### config.mk
export PLATFORM = asap7
export DESIGN_NAME = rr_arbiter4
export DESIGN_NICKNAME = d
export VERILOG_FILES = /design/src/rtl/arb_pkg.sv /design/src/rtl/rr_pick.sv /design/src/rtl/rr_arbiter4.sv
export SDC_FILE = /design/constraint.sdc
export NUM_CORES = 1
export LEC_CHECK = 0
export BUFFER_PORTS_ARGS = -buffer_cell BUFx2_ASAP7_75t_R
export CAP_MARGIN = 20
export CORE_AREA = 1 1 8.3 8.5
export CORNER = TC
export CTS_BUF_LIST = BUFx8_ASAP7_75t_R
export DETAILED_ROUTE_END_ITERATION = 16
export DIE_AREA = 0 0 9.3 9.5
export GPL_ROUTABILITY_DRIVEN = 1
export PLACE_DENSITY_LB_ADDON = 0.15
export SETUP_SLACK_MARGIN = 15.0
export SYNTH_ARGS = -nofsm -noshare
export SYNTH_HDL_FRONTEND = slang
export SYNTH_HIERARCHICAL = 1
export SYNTH_MINIMUM_KEEP_SIZE = 0
export SYNTH_SLANG_ARGS = --single-unit
### constraint.sdc
# times in ps, capacitances in fF
create_clock -name clk -period 430 [get_ports clk]
set_clock_uncertainty 15 [all_clocks]
set_input_delay 43 -clock clk [delete_from_list [all_inputs] [get_ports clk]]
set_output_delay 43 -clock clk [all_outputs]
set_load 2 [all_outputs]
### src/rtl/arb_pkg.sv
// Shared types and default sizing for the round-robin arbiter.
package arb_pkg;

    localparam int N_DEF        = 4;
    localparam int HOLD_MAX_DEF = 8;

    typedef enum logic {
        IDLE,
        GRANT
    } state_t;

    function automatic int ptr_w(input int n);
        return (n > 1) ? $clog2(n) : 1;
    endfunction

endpackage

### src/rtl/rr_pick.sv
// Combinational round-robin search: first set request after PTR, wrapping.
module rr_pick
    import arb_pkg::*;
#(
    parameter int N  = N_DEF,
    parameter int PW = ptr_w(N)
) (
    input  logic [N-1:0]  REQ,
    input  logic [PW-1:0] PTR,
    output logic [N-1:0]  PICK
);

    logic [PW-1:0] idx;
    logic          found;

    always_comb begin
        PICK  = '0;
        found = 1'b0;
        idx   = '0;
        // k runs 1..N so PTR itself is examined last
        for (int k = 1; k <= N; k++) begin
            idx = PW'((int'(PTR) + k) % N);
            if (!found && REQ[idx]) begin
                PICK[idx] = 1'b1;
                found     = 1'b1;
            end
        end
    end

endmodule

### src/rtl/rr_arbiter4.sv
// Round-robin arbiter with a per-grant hold limit and timeout pulse.
module rr_arbiter4
    import arb_pkg::*;
#(
    parameter int N        = N_DEF,
    parameter int HOLD_MAX = HOLD_MAX_DEF
) (
    input  logic         clk,
    input  logic         rst,
    input  logic [N-1:0] REQ,
    output logic [N-1:0] GNT,
    output logic         BUSY,
    output logic         ANY,
    output logic         TMO
);

    localparam int PW = ptr_w(N);
    localparam int CW = $clog2(HOLD_MAX + 1);
    localparam logic [CW-1:0] LAST = CW'(HOLD_MAX - 1);

    state_t        state;
    logic [PW-1:0] ptr;
    logic [CW-1:0] cnt;
    logic [N-1:0]  pick;
    logic [PW-1:0] pick_idx;

    rr_pick #(
        .N  (N),
        .PW (PW)
    ) u_pick (
        .REQ  (REQ),
        .PTR  (ptr),
        .PICK (pick)
    );

    always_comb begin
        pick_idx = '0;
        for (int i = 0; i < N; i++) begin
            if (pick[i]) pick_idx = PW'(i);
        end
    end

    // ptr doubles as the index of the current grant while in GRANT
    always_ff @(posedge clk) begin
        if (rst) begin
            state <= IDLE;
            GNT   <= '0;
            BUSY  <= 1'b0;
            ANY   <= 1'b0;
            TMO   <= 1'b0;
            cnt   <= '0;
            ptr   <= PW'(N - 1);
        end else begin
            ANY <= |REQ;
            TMO <= 1'b0;
            unique case (state)
                IDLE: begin
                    if (|REQ) begin
                        state <= GRANT;
                        GNT   <= pick;
                        BUSY  <= 1'b1;
                        ptr   <= pick_idx;
                        cnt   <= '0;
                    end else begin
                        GNT  <= '0;
                        BUSY <= 1'b0;
                    end
                end
                GRANT: begin
                    if (!REQ[ptr]) begin
                        state <= IDLE;
                        GNT   <= '0;
                        BUSY  <= 1'b0;
                    end else if (cnt == LAST) begin
                        state <= IDLE;
                        GNT   <= '0;
                        BUSY  <= 1'b0;
                        TMO   <= 1'b1;
                    end else begin
                        cnt <= cnt + CW'(1);
                    end
                end
                default: begin
                    state <= IDLE;
                    GNT   <= '0;
                    BUSY  <= 1'b0;
                end
            endcase
        end
    end

endmodule

Yosys cells after proc, flatten, opt, wreduce, memory -nomap -nowiden
Cells that the tools add are included.
{"block": "totals", "output_inout_bits": 7, "regBits": 14}
{"block": "op_classes", "bitwise_logic": 5, "n_eq_ne": 5, "add_sub_neg": 5, "order_cmp": 9, "n_reduce_logical": 14, "n_mux": 44}
{"operator": "$mux W4", "count": 10}
{"operator": "$mux W1", "count": 19}
{"operator": "$pmux W4 S2", "count": 2}
{"operator": "$lt A2 B3 Y1 const B", "count": 5}
{"operator": "$or A4 B4 Y4", "count": 3}
{"operator": "$bmux W1 S2", "count": 5}
{"operator": "$demux W1 S2", "count": 4}
{"operator": "$ge A2 B1 Y1 const B", "count": 4}
{"operator": "$logic_and A1 B1 Y1", "count": 7}
{"operator": "$add A2 B1 Y2 const B", "count": 2}
{"operator": "$add A2 B2 Y2 const B", "count": 2}
{"operator": "$add A4 B1 Y4 const B", "count": 1}
{"operator": "$eq A4 B3 Y1 const B", "count": 1}
{"operator": "$mux W2", "count": 2}
{"operator": "$ne A2 B2 Y1 const B", "count": 2}
{"operator": "$pmux W1 S2", "count": 2}
{"operator": "$reduce_or A4 Y1", "count": 1}
{"operator": "$logic_not A1 Y1", "count": 3}
{"operator": "$ne A3 B2 Y1 const B", "count": 1}
{"operator": "$reduce_and A3 Y1", "count": 1}
{"operator": "$reduce_or A3 Y1", "count": 1}
{"operator": "$ne A2 B1 Y1 const B", "count": 1}
{"operator": "$not A1 Y1", "count": 2}
{"operator": "$reduce_and A2 Y1", "count": 1}

Depth between registers and ports, before layout
Gate-level depths: netlist of the first run.
{"block": "depth", "ltp_word": 16, "mapped_depth": 9, "mapped_depth_nobuf": 8}

Modules after synthesis
Netlist of the first run, hierarchy kept.
{"mod": "rr_arbiter4", "area_per_inst_um2": 10.133, "cells_each": 81, "instances": 1}
{"mod": "rr_pick", "area_per_inst_um2": 2.012, "cells_each": 21, "instances": 1}

Worst setup path after synthesis of the first run
Ideal clock, no wire load.
{"block": "synth_timing", "path_kind": "register to register", "startpoint": "register ptr[0]", "endpoint": "register ptr[0]", "period_less_slack_ps": 256.5, "setup_time_ps": 20.9, "required_time_ps": 394.1, "setup_slack_ps": 173.5, "n_path_buf": 0, "arrival_time_ps": 220.6, "path_stages_with_launch": 9, "cell_sequence": "DFFHQNx1 -> INVx1 -> INVx1 -> OAI22x1 -> AO32x1 -> INVx1 -> OA211x2 -> AO21x1 -> NAND2x1"}
{"block": "synth_between", "elab_cells_between_ends": 51, "cone_classes": "add/sub: 4; order compare: 8; mux: 26; bitwise: 3; reduce/logical: 10"}
{"element": "start, declared", "line": "rr_arbiter4.sv:22", "source": "logic [PW-1:0] ptr;"}
{"element": "start signal, assigned", "line": "rr_arbiter4.sv:52", "source": "ptr <= PW'(N - 1);"}
{"element": "start signal, assigned", "line": "rr_arbiter4.sv:62", "source": "ptr <= pick_idx;"}
{"element": "branches (longest 12 deep; another with $lt A2 B3 Y1)"}
{"element": "$mux W4 (*)", "line": "rr_pick.sv:23", "source": "if (!found && REQ[idx]) begin"}
{"element": "net pick[3]", "line": "rr_arbiter4.sv:24", "source": "logic [N-1:0] pick;"}
{"element": "$mux W2 (*)", "line": "rr_arbiter4.sv:39", "source": "if (pick[i]) pick_idx = PW'(i);"}
Mark *: on every way through the listed nets, which the timed path passes. The select of a mux whose other input is x is not followed.
A chain may end at the register's enable or synchronous reset.

Worst setup path in the final report of the first run
{"block": "layout_timing", "startpoint": "register ptr[1]", "endpoint": "register ptr[0]"}
The elaborated chain is that of the path after synthesis.

==> summary.md, run 1 <==
- run status: complete, but fails checks
- violations in the final reports: hold timing
- fmax: 3640 MHz
- Arr. time, crit path: 290 ps
- clock tree from TritonCTS: built
- drt first pass iters: 2
- number of H-tree branching levels: 1
- Main synth FF type: DFFHQNx1
- area added between synthesis and finish: 21.7%
- post-cts hold buffer count: 0
- maximum buffer depth of the clock tree: 2
- core region area: 52.8 µm²
- synthesized cell area: 12.1 µm²
- Critical Setup Path Class: reg -> reg
- top cell type by total area after synthesis: DFFHQNx1
- clock share of power: 38.9%
- starting density of the core: 23.0%
- Nets: 121
- antenna diode count: 0
- first-pass GRT wire length: 376 µm
- max-slew violations: 0
- count of buffers added by post-CTS timing repair for setup: 0
- post-route setup TNS: 0 ps
- final critical-path required period: 275 ps
- number of failing hold endpoints at the final stage: 1
- placer's final routability congestion estimate: 0.478
- # fillers: 252
- fraction of layout instances using a drive strength above 1: 35.1%
- post-detailed-route DRC marker count: 0
- number of failing setup endpoints in the final timing report: 0
- worst min-delay path class: in -> reg
- P_sw: 0.0307 mW
- Total GRT Usage: 3.48%
- Syn Area/Cell: 0.119 µm²
- measured slew at the worst slew-check pin: 84.6 ps
- synthesized netlist cell count: 102
- biggest fanout along the worst timing path: 8
- internal power: 0.0863 mW
- Comb pwr share: 22.7%
- Worst Path Required: 445 ps
- P_leak: 11.5 nW
- pin count of the biggest net entering global routing: 14
- Chip Height: 9.50 µm
- Cell Rows: 27
- DP HPWL: 168 µm
- sequential share of power: 38.4%
- register bit total from synthesis: 14
- number of port buffers: 12
- DRC violation total after the first TritonRoute iteration: 13
- number of different library cells in the post-synthesis netlist: 26
- worst hold margin: -0.183 ps
- clk slew on worst S/H paths: 13 ps
- startpoint types: register
- FFs w/ async S/R, synth: 0%
- vias in the first global route: 818
- Num CTS Buffers: 3
- max-cap viol count: 0
- areal power density over the cells: 7920 mW/mm²
- Yosys top cell area share: 33.6%
- Chip Width: 9.30 µm
- endpoint type of the worst setup path: register
- I/O pin cnt: 13
- detail-routed net length per standard cell: 1.38 µm
- post-placement setup slack: 156 ps
- cell chosen for the clock root: BUFx8
- post-detailed-route via-to-cell ratio: 5.26
- number of placed instances, taps included: 164
- share of the clock period used by the worst path after layout: 64.0%
- setup repair after global routing missed its margin: false
- total vias in the final route: 884
- worst supply voltage drop on vdd: 1.62 mV
- DIE AREA: 88.4 µm²
- largest cells by area after synthesis: DFFHQNx1 34%, AND2x2 7.9%, AO21x1 7.2%
- post-layout worst setup margin: 155 ps
- Skew-Pair Late Insertion Delay: 44 ps
- final cell count without fillers: 168
- worst slew margin relative to its limit: 73.6%
- sum of overflow across all layers after global routing: 0
- post-cts resize count: 0
- net count of the mapped netlist: 108
- Final ANT Viol Nets: 0
- switching share of total power: 26.2%
- Yosys Warn Count: 33
- total number of clock tree sinks: 14
- Total Routed Length: 231 µm
- Seq/Total Area, Yosys: 33.6%
==> power groups by stage <==
| stage | sequential, mW | combinational, mW | clock, mW |
|---|---|---|---|
| after floorplan | 0.0452 | 0.0246 | 0 |
| after global placement | 0.0460 | 0.0267 | 0 |
| after detailed placement | 0.0461 | 0.0266 | 0 |
| after CTS | 0.0450 | 0.0267 | 0.0461 |
| after global routing | 0.0451 | 0.0280 | 0.0471 |
| final | 0.0450 | 0.0265 | 0.0456 |
==> layer usage <==
metal  track usage, %  share of wire, %  wire length (µm)
M2               7.40                42                97
M3               6.60                48               110
M4               1.70               6.1                14
M5               1.28               3.5                 8
M6                  0                 0                 0
M7                  0                 0                 0
==> state kept, by name, summed over array words and instances, names as in the netlist <==
| signal | cells |
|---|---|
| BUSY | 1 |
| state | 1 |
| ANY | 1 |
| TMO | 1 |
| cnt | 4 |
| ptr | 2 |
| GNT | 4 |
==> layout make-up <==
type,instances,area (µm²),share of cell area (%)
sequential,14,4.08,27.6
inverter,22,0.991,6.71
tap,54,1.57,10.7
clock buffer,4,0.700,4.73
timing repair buffer,12,0.875,5.92
multi-input combinational,62,6.56,44.4
==> cells in the mapped netlist, types with 2 or more instances <==
cell type	n
AND3x1	4
INVx1	20
INVx2	2
OR3x1	2
AO32x1	5
DFFHQNx1	14
NOR2x1	2
AND2x2	11
AOI21x1	5
OR2x2	2
BUFx6f	3
AOI211x1	3
OA211x2	3
AO21x1	10
OA21x2	2
NAND2x1	4
==> worst max-delay path, stage by stage (launching register included) <==
cell and delay, ps:
DFFHQNx1 59, INVx1 48, AO21x1 28, AO32x1 31
INVx1 10, OA211x2 34, AO21x1 24, NAND2x1 11
==> per-stage QoR <==
step                      hold WS [ps]  instance area, µm²  power (mW)  util (%)
final                           -0.183                14.8       0.117      28.0
after global routing             0.978                14.8       0.120      28.0
after CTS                        0.251                14.8       0.118      28.0
after detailed placement          41.5                14.1      0.0726      26.7
after global placement            41.8                14.1      0.0727      26.7
after floorplan                   22.7                12.1      0.0698         -
==> path summary, 6_finish.rpt <==
check               from     end  slack, ps  cells past startpoint
setup / recovery  ptr[1]  ptr[0]        155                      7
setup reg to reg  ptr[1]  ptr[0]        155                      7
hold reg to reg   cnt[3]  cnt[3]         42                      1
hold / removal       rst  cnt[2]       -0.2                      2
==> logic make-up after synthesis <==
kind of cell	Yosys count	synth area share (%)
AND/OR/NAND/NOR	29	22.0
AO/OA/AOI/OAI	33	32.1
flip-flops	14	33.6
buffers and inverters	26	12.4
==> layout by cell type (no fill, tap or decap), drive strengths merged <==
cell type  instances
NOR2               2
OR4                2
OA31               1
OR3                2
AO221              1
OA211              3
AO21              10
OAI21              1
DFFHQN            14
AND5               1
AO32               5
INV               22
OR2                2
AO22               1
AND3               4
OA21               2
OAI22              1
NAND2              4
BUF               16
AOI211             3
AND2              12
AOI21              5
Power figures use the tool's default switching activity.
==> inputs of run 2 (changes only) <==
--- a/config.mk
+++ b/config.mk
@@ -5,13 +5,14 @@
 export SDC_FILE = /design/constraint.sdc
 export NUM_CORES = 1
 export LEC_CHECK = 0
+export ABC_AREA = 1
 export BUFFER_PORTS_ARGS = -buffer_cell BUFx2_ASAP7_75t_R
 export CAP_MARGIN = 20
-export CORE_AREA = 1 1 8.3 8.5
+export CORE_AREA = 1 1 10.1 10.3
 export CORNER = TC
 export CTS_BUF_LIST = BUFx8_ASAP7_75t_R
 export DETAILED_ROUTE_END_ITERATION = 16
-export DIE_AREA = 0 0 9.3 9.5
+export DIE_AREA = 0 0 11.1 11.3
 export GPL_ROUTABILITY_DRIVEN = 1
 export PLACE_DENSITY_LB_ADDON = 0.15
 export SETUP_SLACK_MARGIN = 15.0
==> constraint.sdc (replaced) <==
# times in ps, capacitances in fF
create_clock -name clk -period 247 [get_ports clk]
set_clock_uncertainty 15 [all_clocks]
set_input_delay 24.7 -clock clk [delete_from_list [all_inputs] [get_ports clk]]
set_output_delay 24.7 -clock clk [all_outputs]
set_load 2 [all_outputs]
==> run 2 against run 1 <==
The flow finishes with violations (setup timing). Synthesized cell count rose by 58%. Clock power rose by 42%. Die area rose by 42%. Register-to-register slack got worse by 220 ps. Flip-flop and latch count did not move. Critical path depth rose by 4. Global-route usage rose by 0.33 points. Core utilization rose by 3.7 points. Largest cell class unchanged.
==> summary.md, run 2 <==
- clock tree from TritonCTS: built
- M4 wirelength from detailed routing: 7 µm, -50%
- Chip Width: 11.1 µm, +19%
- GR Layer Usage M4: 0.484%, -1.2 points
- post-layout worst setup margin: -66.8 ps, -222 ps
- top cell type by total area after synthesis: DFFHQNx1
- measured slew at the worst slew-check pin: 74.0 ps, -10.6 ps
- share of the clock period used by the worst path after layout: 127%, +63 points
- Nets: 222, +83%
- synthesized cell area: 19.1 µm², +58%
- Main synth FF type: DFFHQNx1
- first-pass GRT wire length: 613 µm, +63%
- Total GRT Usage: 3.80%, +0.33 points
- Final ANT Viol Nets: 0, unchanged
- register-to-register setup slack: -67 ps, -222 ps
- worst hold margin: 2.44 ps, +2.62 ps
- post-route setup TNS: -487 ps, -487 ps
- routed length on M3: 188 µm, +71%
- switching share of total power: 45.8%, +20 points
- final critical-path required period: 314 ps, +38.8 ps
- clk slew on worst S/H paths: 13 ps, about the same
- hold path startpoint: rst
- P_leak: 22.7 nW, +98%
- synthesized netlist cell count: 161, +58%
- number of H-tree branching levels: 1, unchanged
- core region area: 83.3 µm², +58%
- I/O pin cnt: 13, unchanged
- max-slew violations: 0, unchanged
- most frequent cells after synthesis: 25 x INVx1, 22 x NOR2x1, 19 x NAND2x1, 16 x AOI21x1, 15 x NAND3x1
- detail-routed net length per standard cell: 1.26 µm, -8.7%
- max-cap viol count: 0, unchanged
- violations in the final reports: setup timing
- net count of the mapped netlist: 167, +55%
- DRC violation total after the first TritonRoute iteration: 35, +22
- post-detailed-route via-to-cell ratio: 4.77, -9.3%
- library cell with the highest instance count after synthesis: INVx1
- placer's final routability congestion estimate: 0.507, +6.2%
- number of port buffers: 12, unchanged
- area added between synthesis and finish: 37.9%
- wire length on M2: 149 µm, +54%
- GR Layer Usage M2: 8.36%, +0.96 points
- Worst R2R Start: ptr[0]
- areal power density over the cells: 23,800 mW/mm², +200%
- cell chosen for the clock root: BUFx8
- post-cts hold buffer count: 0, unchanged
- worst slew margin relative to its limit: 76.9%, +3.3 points
- total vias in the final route: 1,346, +52%
- Critical Setup Path Class: reg -> reg
- register bit total from synthesis: 14, unchanged
- registers with the most flip-flops: GNT x4, cnt x4, ptr x2
- post-detailed-route DRC marker count: 0, unchanged
- internal power: 0.341 mW, +290%
- Syn Area/Cell: 0.119 µm², -0.14%
- Chip Height: 11.3 µm, +19%
- most common cell after layout, fill and taps aside: BUFx3
- FFs w/ async S/R, synth: 0%, unchanged
- most used cells in the layout excluding fill and tap cells: 36 x BUFx3, 23 x INVx1, 20 x NOR2x1
- worst min-delay path class: in -> reg
- Arr. time, crit path: 328 ps, +38 ps
- Skew-Pair Late Insertion Delay: 43 ps, about the same
- Worst Path Required: 261 ps, -184 ps
- hold path depth: 2, unchanged
- largest cells by area after synthesis: DFFHQNx1 21%, NAND3x1 13%, NOR2x1 10%
- worst supply voltage drop on vdd: 3.90 mV, +140%
- number of cell instances on the worst register-to-register path: 11, +4
- antenna diode count: 0, unchanged
- vias in the first global route: 1,326, +62%
- PnR Total Power: 0.629 mW, +440%
- starting density of the core: 23.0%, -0.036 points
- P_sw: 0.288 mW, +840%
- # fillers: 425, +69%
- worst hold endpoint: cnt[2]
- Seq/Total Area, Yosys: 21.3%, -12 points
- endpoint type of the worst setup path: register
- number of failing setup endpoints in the final timing report: 12, +12
- Most Used Layer, Global Route: M2
- number of different library cells in the post-synthesis netlist: 27, +3.8%
- sequential share of power: 16.9%, -22 points
- drt first pass iters: 2, unchanged
- Total Routed Length: 354 µm, +53%
- total number of clock tree sinks: 14, unchanged
- final cell count without fillers: 282, +68%
- Yosys Warn Count: 33, unchanged
- routing usage on M3: 8.13%, +1.5 points
- Yosys top cell area share: 21.3%, -12 points
- clock share of power: 10.3%, -29 points
- biggest fanout along the worst timing path: 8, unchanged
- DP HPWL: 293 µm, +74%
- startpoint types: register
- Cell Rows: 34, +26%
- number of placed instances, taps included: 274, +67%
- fraction of layout instances using a drive strength above 1: 43.5%, +8.4 points
- Comb pwr share: 72.8%, +50 points
- pin count of the biggest net entering global routing: 14, unchanged
- Reg-to-Reg End: GNT[2]
- setup repair after global routing missed its margin: true
- Num CTS Buffers: 3, unchanged
- maximum buffer depth of the clock tree: 2, unchanged
- sum of overflow across all layers after global routing: 0, unchanged
- number of failing hold endpoints at the final stage: 0, -1
- run status: complete, but fails checks
- DIE AREA: 125 µm², +42%
- fmax: 3190 MHz, -12%
==> run 2: cell types whose count changed in the layout (fill, tap and decap cells not counted), moves of 5 or more <==
| cell | before | now |
|---|---|---|
| BUFx6f | 0 | 8 |
| NAND2x2 | 0 | 7 |
| AOI21x1 | 5 | 16 |
| NAND2x1 | 4 | 15 |
| AO21x1 | 10 | 1 |
| OAI21x1 | 1 | 11 |
| NAND3x1 | 0 | 15 |
| AND2x2 | 11 | 1 |
| BUFx3 | 0 | 36 |
| NOR2x1 | 2 | 20 |
| NOR2x2 | 0 | 6 |
| AO32x1 | 5 | 0 |
==> run 2: worst max-delay path by stage <==
stage                     startpoint     end  slack (ps)
after floorplan               ptr[0]  ptr[1]         -82
after global placement        ptr[0]  ptr[0]         -73
after detailed placement      ptr[0]  ptr[1]         -74
after CTS                     ptr[0]  ptr[1]         -68
after global routing          ptr[0]  GNT[2]         -79
final                         ptr[0]  GNT[2]         -67
==> run 2: layout make-up <==
type / count / area [µm²] / share of cell area [%]
clock buffers: 3 / 0.525 / 1.99
well taps: 68 / 1.98 / 7.51
repair inverters: 1 / 0.0729 / 0.276
repair buffers: 56 / 5.19 / 19.7
multi-input cells: 111 / 13.1 / 49.8
flip-flops and latches: 14 / 4.10 / 15.5
inverters: 29 / 1.40 / 5.30
==> run 2: metrics by stage <==
stage	worst slack, ps	util (%)	area (µm²)
after floorplan	-82.3	-	19.3
after global placement	-73.4	29.6	24.6
after detailed placement	-73.7	29.6	24.6
after CTS	-67.9	31.0	25.9
after global routing	-79.2	31.7	26.4
final	-66.8	31.7	26.4
==> run 2: power groups by stage <==
stage          logic (mW)  registers [mW]  clock network (mW)
6_report            0.458           0.106              0.0646
5_1_grt             0.480           0.108              0.0675
4_1_cts             0.444           0.107              0.0653
3_5_place_dp        0.421           0.106                   0
3_3_place_gp        0.423           0.107                   0
2_1_floorplan       0.335           0.105                   0
==> run 2: kinds of logic (layout without fill, tap and decap cells) <==
| logic type | Yosys count | count (layout) | share of synthesized area (%) |
|---|---|---|---|
| buf+inv | 36 | 89 | 12.5 |
| compound gates | 33 | 33 | 20.0 |
| xor+xnor | 1 | 1 | 0.838 |
| simple gates | 77 | 77 | 45.4 |
| flops | 14 | 14 | 21.3 |
==> run 2: worst max-delay path, stage by stage, from the launching register on <==
cell,delay (ps)
DFFHQNx2,75
INVx5,21
BUFx6f,21
NOR3x2,12
NOR2x1,18
NAND2x2,15
NOR2x2,28
NAND3x1,16
NAND3x1,25
NAND2x1,17
BUFx3,21
AOI21x1,10
==> run 2: what timing repair did <==
| action | CTS | global route |
|---|---|---|
| gates resized for setup | 11 | 11 |
| pin swaps | 9 | 19 |
| endpoints found under the setup margin | 12 | 13 |
| gates cloned | 1 | 0 |
| setup buffers | 3 | 2 |
==> run 2: layer usage <==
layer / vias to the layer above / share of wire (%)
M7: - / 0
M6: 0 / 0
M5: 0 / 2.5
M4: 10 / 2.0
M3: 21 / 53
M2: 706 / 42
M1: 609 / -
